## config.mk

```make
export PLATFORM = asap7
export DESIGN_NAME = uart_rx_frame
export DESIGN_NICKNAME = d
export VERILOG_FILES = /design/src/rtl/uart_rx_frame.sv
export SDC_FILE = /design/constraint.sdc
export NUM_CORES = 1
export LEC_CHECK = 0
export ABC_AREA = 0
export BUFFER_PORTS_ARGS = -buffer_cell BUFx2_ASAP7_75t_R
export CAP_MARGIN = 30
export CORE_AREA = 1 1 9.2 9.4
export CORNER = TC
export CTS_BUF_LIST = BUFx2_ASAP7_75t_R BUFx4_ASAP7_75t_R BUFx8_ASAP7_75t_R
export CTS_CLUSTER_SIZE = 10
export DETAILED_ROUTE_END_ITERATION = 16
export DIE_AREA = 0 0 10.2 10.4
export PLACE_DENSITY = 0.68
export SYNTH_ARGS = -nofsm -noshare
export SYNTH_HDL_FRONTEND = slang
export SYNTH_SLANG_ARGS = --single-unit
export TNS_END_PERCENT = 10
```

## constraint.sdc

```tcl
# times in ps, capacitances in fF
create_clock -name CLK -period 369 [get_ports CLK]
set_input_delay 36.9 -clock CLK [delete_from_list [all_inputs] [get_ports CLK]]
set_output_delay 36.9 -clock CLK [all_outputs]
set_load 3 [all_outputs]
```

## src/rtl/uart_rx_frame.sv

```systemverilog
// UART receiver: oversampled, 3-sample mid-bit majority vote, 5..9 data bits,
// optional odd/even parity, 1 or 2 stop bits, with parity/framing/break reporting.
module uart_rx_frame #(
  parameter int CLK_HZ     = 12_000_000,
  parameter int BIT_RATE   = 9600,
  parameter int OVERSAMPLE = 16,
  parameter int DATA_BITS  = 8,
  parameter int PARITY     = 0,
  parameter int STOP_BITS  = 1
) (
  input  logic                 CLK,
  input  logic                 RST,
  input  logic                 RX,
  output logic                 VALID,
  output logic [DATA_BITS-1:0] DATA,
  output logic                 PARITY_ERR,
  output logic                 FRAME_ERR,
  output logic                 BREAK,
  output logic                 BUSY
);

  localparam int DIV = CLK_HZ / (BIT_RATE * OVERSAMPLE);
  localparam int DW  = (DIV > 1) ? $clog2(DIV) : 1;
  localparam int SW  = $clog2(OVERSAMPLE);
  localparam int H   = OVERSAMPLE / 2;

  generate
    if (DIV < 1) begin : g_bad_div
      $error("uart_rx_frame: CLK_HZ/(BIT_RATE*OVERSAMPLE) must be >= 1");
    end
    if ((OVERSAMPLE % 2) != 0 || OVERSAMPLE < 4) begin : g_bad_os
      $error("uart_rx_frame: OVERSAMPLE must be even and >= 4");
    end
    if (DATA_BITS < 5 || DATA_BITS > 9) begin : g_bad_db
      $error("uart_rx_frame: DATA_BITS must be 5..9");
    end
    if (PARITY < 0 || PARITY > 2) begin : g_bad_par
      $error("uart_rx_frame: PARITY must be 0, 1 or 2");
    end
    if (STOP_BITS != 1 && STOP_BITS != 2) begin : g_bad_stop
      $error("uart_rx_frame: STOP_BITS must be 1 or 2");
    end
  endgenerate

  typedef enum logic [2:0] {IDLE, START, DATA_ST, PAR_ST, STOP_ST, WAIT_IDLE} state_t;

  state_t               state;
  logic                 rx_meta, rxs;
  logic [DW-1:0]        div_cnt;
  logic [SW-1:0]        s;
  logic [3:0]           bit_idx;
  logic                 smp_a, smp_b;
  logic [DATA_BITS-1:0] shreg;
  logic                 par_bit, stop_err, stop_one, fin;
  logic                 tick, decide, bit_end, bitval;

  assign tick    = (div_cnt == DW'(DIV - 1));
  assign decide  = tick && (s == SW'(H + 1));
  assign bit_end = tick && (s == SW'(OVERSAMPLE - 1));
  assign bitval  = (smp_a & smp_b) | (smp_a & rxs) | (smp_b & rxs);
  assign BUSY    = (state != IDLE);

  always_ff @(posedge CLK) begin
    if (RST) begin
      rx_meta <= 1'b1;
      rxs     <= 1'b1;
    end else begin
      rx_meta <= RX;
      rxs     <= rx_meta;
    end
  end

  always_ff @(posedge CLK) begin
    if (RST) begin
      state      <= IDLE;
      div_cnt    <= '0;
      s          <= '0;
      bit_idx    <= '0;
      smp_a      <= 1'b1;
      smp_b      <= 1'b1;
      par_bit    <= 1'b0;
      stop_err   <= 1'b0;
      stop_one   <= 1'b0;
      fin        <= 1'b0;
      VALID      <= 1'b0;
      DATA       <= '0;
      PARITY_ERR <= 1'b0;
      FRAME_ERR  <= 1'b0;
      BREAK      <= 1'b0;
    end else begin
      VALID <= 1'b0;
      // Timing restarts from zero at every start edge, so it is held clear between frames.
      if (state == IDLE || state == WAIT_IDLE) begin
        div_cnt <= '0;
        s       <= '0;
      end else if (tick) begin
        div_cnt <= '0;
        s       <= (s == SW'(OVERSAMPLE - 1)) ? '0 : s + SW'(1);
      end else begin
        div_cnt <= div_cnt + DW'(1);
      end
      if (tick && s == SW'(H - 1)) smp_a <= rxs;
      if (tick && s == SW'(H))     smp_b <= rxs;

      case (state)
        IDLE: begin
          bit_idx  <= '0;
          fin      <= 1'b0;
          stop_err <= 1'b0;
          stop_one <= 1'b0;
          if (!rxs) state <= START;
        end
        START: begin
          if (decide && bitval) state <= IDLE;
          else if (bit_end)     state <= DATA_ST;
        end
        DATA_ST: begin
          if (decide) shreg <= {bitval, shreg[DATA_BITS-1:1]};
          if (bit_end) begin
            if (bit_idx == 4'(DATA_BITS - 1)) begin
              bit_idx <= '0;
              state   <= (PARITY != 0) ? PAR_ST : STOP_ST;
            end else begin
              bit_idx <= bit_idx + 4'd1;
            end
          end
        end
        PAR_ST: begin
          if (decide)  par_bit <= bitval;
          if (bit_end) state   <= STOP_ST;
        end
        STOP_ST: begin
          // The frame completes at the last stop-bit decision; fin marks the VALID cycle.
          if (fin) begin
            fin   <= 1'b0;
            state <= FRAME_ERR ? WAIT_IDLE : IDLE;
          end else begin
            if (decide) begin
              stop_err <= stop_err | ~bitval;
              stop_one <= stop_one | bitval;
              if (bit_idx == 4'(STOP_BITS - 1)) begin
                fin        <= 1'b1;
                VALID      <= 1'b1;
                DATA       <= shreg;
                PARITY_ERR <= (PARITY != 0) && ((^shreg ^ par_bit) != (PARITY == 1));
                FRAME_ERR  <= stop_err | ~bitval;
                BREAK      <= (shreg == '0) && !((PARITY != 0) && par_bit) && !(stop_one | bitval);
              end
            end
            if (bit_end && bit_idx != 4'(STOP_BITS - 1)) bit_idx <= bit_idx + 4'd1;
          end
        end
        WAIT_IDLE: if (rxs) state <= IDLE;
        default:   state <= IDLE;
      endcase
    end
  end

endmodule

```

==> impl_metrics.tcl, run 1 <==
set metrics [dict create \
    yosysWarningCount 1 \
    worst-setup-path-type "reg2reg" \
    gp_congestion 0.526 \
    ios 16 \
    hp-class "in2reg" \
    hold_viol 0 \
    numCtsBuffers 5 \
    grt_usage_pct 6.21 \
    cts_tree "done" \
    antenna_cells 0 \
    clk_pin_slew_ps 39 \
    area_delta_synth_final_pct 8.46 \
    core_um2 66.0 \
    cp.required_ps 410 \
    htreeDepth 2 \
    rows 30 \
    cts.hold.buffers_added 2 \
    slew_headroom_pct 70.8 \
    setup_viol 0 \
    ir_drop_uv 1930 \
    cts_setup_buffers 0 \
    tns_ps 0 \
    syn_area_um2 32.4 \
    syn_nets 250 \
    whs_ps 15.6 \
    numPortBuffers 14 \
    grt_max_degree 19 \
    ant_nets 0 \
    fmax_mhz 3120 \
    routed_wl_um 516 \
    final_max_slew_viol_count 0 \
    overflow 0 \
    finalPower_w 0.000338 \
    power_density_nw_per_um2 9620 \
    dp_hpwl_um 376 \
    die_h_um 10.4 \
    die_x_um 10.2 \
    yosysSeqAreaShare_pct 39.6 \
    leakage_nw 31.9 \
    drcViolationCount 0 \
    cts-resized-gates 0 \
    crit_path_start_kind "register" \
    cp-end-kind "register" \
    viasPerCell 6.66 \
    postSynthCellCount 247 \
    cts_buffer_depth 2 \
    outcome "finished, final reports clean" \
    first_pass_iters 4 \
    rrSetupSlack_ps 48 \
    final_common_cell "DFFHQNx1" \
    vias 2151 \
    skew_ps 5.21 \
    cp_max_fo 12 \
    cts_root_buffer "BUFx2" \
    rsz0062_at_grt "no" \
    ys.flop_type "DFFHQNx1" \
    layout-drive-gt1-share_pct 37.6 \
    grt_pass1_wl_um 858 \
    ys_ff_latch 44 \
    nets 265 \
    period_minus_slack_ps 321 \
    layout_common_cells "44 x DFFHQNx1, 27 x INVx1, 23 x NAND2x1, 22 x BUFx2, 20 x AND2x2" \
    cts.sinks 44 \
    drt_iter0_markers 33 \
    dieArea_um2 106 \
    period_share_pct 87.0 \
    synthDistinctLibCells 36 \
    critPathArrivalTime_ps 362 \
    ys_async_sr_fraction_pct 0 \
    clkLatencyLatePin_ps 56 \
    tightest_slew_ps 93.3 \
    wire_per_inst_um 1.60 \
    syn_avg_cell_area_um2 0.131 \
    drv_cap 0 \
    grt_pass1_vias 1960 \
    start_util_pct 49.1 \
]
==> cell type report <==
type	instances	area [um2]
inverters	28	1.24
tie cells	1	0.0437
repair buffers	19	1.43
flip-flops and latches	44	12.8
fillers	353	30.9
well taps	60	1.75
multi-input cells	163	17.3
clock inverters	2	0.131
clock buffers	6	0.437
==> critical path, cell delays in order (launching register included) <==
cell      delay, ps
DFFHQNx1         72
OR2x2            32
OR5x1            84
OR4x1            71
AND2x2           33
AOI21x1          12
==> registers in the layout, indices dropped and copies added (netlist names) <==
name and cells:
s 4, BREAK 1, stop_err 1, div_cnt 7, rx_meta 1, stop_one 1, fin 1, FRAME_ERR 1
smp_b 1, smp_a 1, shreg 8, state 3, VALID 1, DATA 8, rxs 1, bit_idx 4
==> Yosys cell counts, drive strengths merged (5+ instances only) <==
master	count	area (um2)
OR4	5	0.510
BUF	11	1.01
AOI21	8	0.933
OR2	8	0.700
AND2	20	1.75
AND3	13	1.14
OR3	12	1.05
DFFHQN	44	12.8
OA211	14	1.63
INV	28	1.24
AO21	5	0.437
OA21	13	1.33
NAND2	23	2.01
NOR2	11	0.962
==> kinds of logic after synthesis <==
logic type      synth area share [%]
compound gates                  21.0
other cells                    0.135
flops                           39.6
buf+inv                         6.93
xor+xnor                        2.47
simple gates                    29.5
fa+ha+maj                      0.405
==> final timing paths <==
path / from / to / cells after the start
max reg2reg: div_cnt[2] / shreg[1] / 5
min reg2reg: rx_meta / rxs / 1
max: div_cnt[2] / shreg[1] / 5
min: RX / rx_meta / 3
==> metrics by stage <==
step	util [%]	cell area, um2	setup slack [ps]	instances
after CTS	53.2	35.2	47.3	323
after detailed placement	52.1	34.4	53.8	313
after global placement	52.1	34.4	56.4	313
after floorplan	-	32.4	88.1	247
final	53.2	35.2	48.0	323
after global routing	53.2	35.2	38.0	323
==> layer usage <==
metal	vias to the layer above	part of all wire, %	global-route usage [%]	wire length, um
M1	877	-	-	-
M2	1149	43	15.0	221
M3	102	48	11.8	246
M4	23	6.6	1.77	34
M5	0	2.5	1.92	13
M6	0	0	0	0
M7	-	0	0	0
==> power breakdown <==
part           internal (W)  leakage, nW  switching, W
registers          0.000150         9.59    0.00000962
clock network     0.0000184        0.537     0.0000460
logic             0.0000544         21.8     0.0000597
total              0.000223         31.9      0.000115
Note: power is estimated with default switching activity, not from simulation.
==> inputs of run 2 (changes only) <==
REMOVE_ABC_BUFFERS = 1   (was unset)
==> run 2 against run 1 <==
Total power shrank 1.2%. Via count shrank 2.0%. Combinational power hardly changed. Hold slack worse by 1.5 ps. Maximum frequency is 0.90% lower. Largest cell class unchanged. Largest power group unchanged.
==> impl_metrics.tcl, run 2 (synthesis results as in run 1) <==
set metrics [dict create \
    tightest_slew_ps 96.1 \
    die_x_um 10.2 \
    grt_pass1_wl_um 859 \
    p_int_w 0.000221 \
    worst-setup-path-type "reg2reg" \
    period_share_pct 87.8 \
    viasPerCell 6.55 \
    fin_ws_ps 45.1 \
    vias 2108 \
    overflow 0 \
    area_delta_synth_final_pct 8.28 \
    core_um2 66.0 \
    slew_headroom_pct 70.0 \
    cp.required_ps 409 \
    wire_per_inst_um 1.61 \
    cts_root_buffer "BUFx2" \
    layout-drive-gt1-share_pct 37.4 \
    cp-end-kind "register" \
    final_max_slew_viol_count 0 \
    p_comb_share_pct 34.0 \
    dieArea_um2 106 \
    seqPwrFrac_pct 47.8 \
    rsz0062_at_grt "no" \
    numCtsBuffers 5 \
    antenna_cells 0 \
    cp_max_fo 12 \
    drcViolationCount 0 \
    wl_m4_um 40 \
    cts_setup_buffers 0 \
    drt_iter0_markers 44 \
    holdCritStartpoint "RX" \
    switchingPower_w 0.000113 \
    fmax_mhz 3090 \
    sw_frac_of_total_pct 34.0 \
    dpl-instance-area_um2 34.4 \
    start_util_pct 49.1 \
    ant_nets 0 \
    gp_congestion 0.550 \
    first_pass_iters 3 \
    outcome "finished, final reports clean" \
    nets 265 \
    clkLatencyLatePin_ps 54 \
    post-place-ws_ps 53.5 \
    rrSetupSlack_ps 45 \
    final_common_cell "DFFHQNx1" \
    cts_buffer_depth 2 \
    tns_ps 0 \
    grt_usage_pct 6.20 \
    critPathArrivalTime_ps 364 \
    drv_cap 0 \
    hold_viol 0 \
    wl_m3_um 247 \
    grt_pass1_vias 1968 \
    die_h_um 10.4 \
    wl_m2_um 222 \
    rows 30 \
    cts.sinks 44 \
    period_minus_slack_ps 324 \
    stdcell_area_um2 35.1 \
    skew_ps 4.85 \
    power_density_nw_per_um2 9520 \
    ios 16 \
    layout_common_cells "44 x DFFHQNx1, 27 x INVx1, 23 x NAND2x1, 21 x BUFx2, 20 x AND2x2" \
    leakage_nw 31.9 \
    setup_viol 0 \
    clkPwrFrac_pct 18.2 \
    routed_wl_um 520 \
    reg2reg_from "div_cnt[2]" \
    highest_layer "M5" \
    ir_drop_uv 2560 \
    dp_hpwl_um 376 \
    clk_pin_slew_ps 39 \
    cts-resized-gates 0 \
    crit_path_start_kind "register" \
    hp-class "in2reg" \
    whs_ps 14.0 \
    htreeDepth 2 \
    numPortBuffers 14 \
    grt_max_degree 19 \
    reg_top3 "DATA x8, shreg x8, div_cnt x7" \
    crit_start "div_cnt[2]" \
    cts_tree "done" \
]
run 2: cell count changes in the layout (fill, tap and decap cells not counted):
cell   previous run  this run
BUFx2            22        21
INVx3             1         0
INVx4             0         1
run 2: metal layers:
| metal | vias to the layer above | global-route usage (%) |
|---|---|---|
| M1 | 876 | - |
| M2 | 1139 | 15.5 |
| M3 | 82 | 11.3 |
| M4 | 11 | 2.16 |
| M5 | 0 | 1.53 |
| M6 | 0 | 0 |
| M7 | - | 0 |
run 2: cell type report:
type	count	area, um2
Clock buffer	5	0.365
Sequential cell	44	12.8
Fill cell	338	31.0
Timing Repair Buffer	19	1.43
Tap cell	60	1.75
Tie cell	1	0.0437
Multi-Input combinational cell	163	17.3
Inverter	28	1.24
Clock inverter	2	0.146
run 2: critical path: stages (launching register included):
cell and delay (ps):
DFFHQNx1 72, OR2x2 32, OR5x1 84, OR4x1 73, AND2x2 34, AOI21x1 12
run 2: worst paths after layout:
path / cells past startpoint / to
worst max-delay path: 5 / shreg[1]
worst min register to register: 1 / rxs
worst max register to register: 5 / shreg[1]
worst min-delay path: 3 / rx_meta
run 2: power by group through the flow:
stage               Combinational, W  Clock (W)  Sequential [W]
finish                      0.000114  0.0000608        0.000160
global route                0.000118  0.0000659        0.000160
CTS                         0.000113  0.0000620        0.000160
detailed placement          0.000112          0        0.000166
global placement            0.000112          0        0.000166
floorplan                  0.0000929          0        0.000169
run 2: per-stage QoR:
| step | power [W] | instances | util [%] |
|---|---|---|---|
| after floorplan | 0.000262 | 236 | - |
| after global placement | 0.000278 | 313 | 52.1 |
| after detailed placement | 0.000279 | 313 | 52.1 |
| after CTS | 0.000334 | 321 | 53.0 |
| after global routing | 0.000344 | 322 | 53.1 |
| final | 0.000334 | 322 | 53.1 |
run 2: repair_timing:
action | CTS | global route
hold endpoints to repair | 1 | 1
setup endpoints to repair | 0 | 0
hold buffers | 1 | 1
==> inputs of run 3 (changes only) <==
MAX_ROUTING_LAYER = M5   (was unset)
==> run 3 against run 2 <==
Utilization is 0.31 points higher. Sequential share of layout area decreased by 0.21 points. Total power rose by 3.7%. Maximum frequency is essentially flat. Die area stayed put. Cell count rose by 0.31%. Clock-buffer cell count grew 1. Combinational power barely moved. Critical path type unchanged. Highest routed layer unchanged. Non-clock buffer count stayed put. Register-to-register slack is essentially flat. Clock power up 21%.
==> impl_metrics.tcl, run 3 (synthesis results as in run 1) <==
set metrics [dict create \
    cts_setup_buffers 0 \
    worst-setup-path-type "reg2reg" \
    antenna_cells 0 \
    ant_nets 0 \
    core_um2 66.0 \
    area_delta_synth_final_pct 8.91 \
    drv_cap 0 \
    cts_buffer_depth 2 \
    gp_congestion 0.589 \
    hp-class "in2reg" \
    final_common_cell "DFFHQNx1" \
    vias 2120 \
    slew_headroom_pct 70.5 \
    period_share_pct 87.8 \
    critPathArrivalTime_ps 365 \
    setup_viol 0 \
    drcViolationCount 0 \
    layout-drive-gt1-share_pct 37.6 \
    tns_ps 0 \
    layoutNonFillerInstCount 323 \
    finalPower_w 0.000346 \
    numCtsBuffers 5 \
    grt_max_degree 19 \
    drt_iter0_markers 26 \
    wl_m2_um 232 \
    die_x_um 10.2 \
    clkLatencyLatePin_ps 55 \
    htreeDepth 2 \
    grt_pass1_wl_um 865 \
    viasPerCell 6.56 \
    crit_path_start_kind "register" \
    final_max_slew_viol_count 0 \
    cts.sinks 44 \
    nets 265 \
    leakage_nw 32.2 \
    first_pass_iters 4 \
    ios 16 \
    wl_m4_um 39 \
    fin_ws_ps 44.9 \
    final_util_pct 53.4 \
    rsz0062_at_grt "no" \
    period_minus_slack_ps 324 \
    layout_common_cells "44 x DFFHQNx1, 27 x INVx1, 23 x NAND2x1, 21 x BUFx2, 20 x AND2x2" \
    numPortBuffers 14 \
    fillCellCount 349 \
    start_util_pct 49.1 \
    cts_root_buffer "BUFx2" \
    post-place-ws_ps 50.9 \
    skew_ps 5.55 \
    outcome "finished, final reports clean" \
    place_inst 313 \
    hold_viol 0 \
    routed_wl_um 525 \
    cts_tree "done" \
    fmax_mhz 3090 \
    dp_hpwl_um 380 \
    power_density_nw_per_um2 9810 \
    reg_top3 "DATA x8, shreg x8, div_cnt x7" \
    grt_usage_pct 8.26 \
    clk_pin_slew_ps 41 \
    grt_pass1_vias 1945 \
    cp-end-kind "register" \
    dieArea_um2 106 \
    tightest_slew_ps 94.2 \
    cp.required_ps 409 \
    die_h_um 10.4 \
    overflow 0 \
    cp_max_fo 12 \
    rows 30 \
    wl_m3_um 239 \
    ir_drop_uv 2470 \
    wire_per_inst_um 1.63 \
]
## run 3: changes by cell type in the layout (fill, tap and decap cells not counted), sizes merged
| cell | before | now |
|---|---|---|
| BUF | 24 | 25 |
## run 3: report_power, final
part	leakage, nW	switching (W)	internal (W)
clock network	0.784	0.0000475	0.0000259
logic	21.8	0.0000591	0.0000544
registers	9.59	0.00000929	0.000150
total	32.2	0.000116	0.000230
## run 3: final timing paths
check | from | end | slack, ps | cells after the start
worst min register to register | rx_meta | rxs | 45 | 1
worst min-delay path | RX | rx_meta | 13 | 3
worst max register to register | div_cnt[2] | shreg[2] | 45 | 5
worst max-delay path | div_cnt[2] | shreg[2] | 45 | 5
## run 3: cell type report
class                   instances  area (um2)  area share [%]
multi-input cells             163        17.3            49.0
flip-flops and latches         44        12.8            36.3
well taps                      60        1.75            4.96
repair buffers                 19        1.43            4.05
inverters                      28        1.24            3.51
clock buffers                   6       0.539            1.53
clock inverters                 2       0.175           0.496
tie cells                       1      0.0437           0.124
## run 3: metrics by stage
step,hold WS [ps],cell area [um2]
finish,12.8,35.3
global route,8.01,35.3
CTS,10.8,35.3
detailed placement,47.4,34.4
global placement,45.9,34.4
floorplan,32.6,31.4
## run 3: critical path: stages (launching register included)
cell	delay [ps]
DFFHQNx1	72
OR2x2	32
OR5x1	84
OR4x1	73
AND2x2	34
AOI21x1	12
## run 3: what timing repair did
item / in CTS / in global routing
gates resized for setup: 0 / 0
endpoints found under the hold margin: 3 / 0
hold buffers: 2 / 0
## run 3: layer usage
metal | track usage [%] | share of wire [%]
M5 | 1.80 | 2.5
M6 | - | 0
M3 | 11.6 | 46
M2 | 15.5 | 44
M4 | 2.20 | 7.4
M7 | - | 0
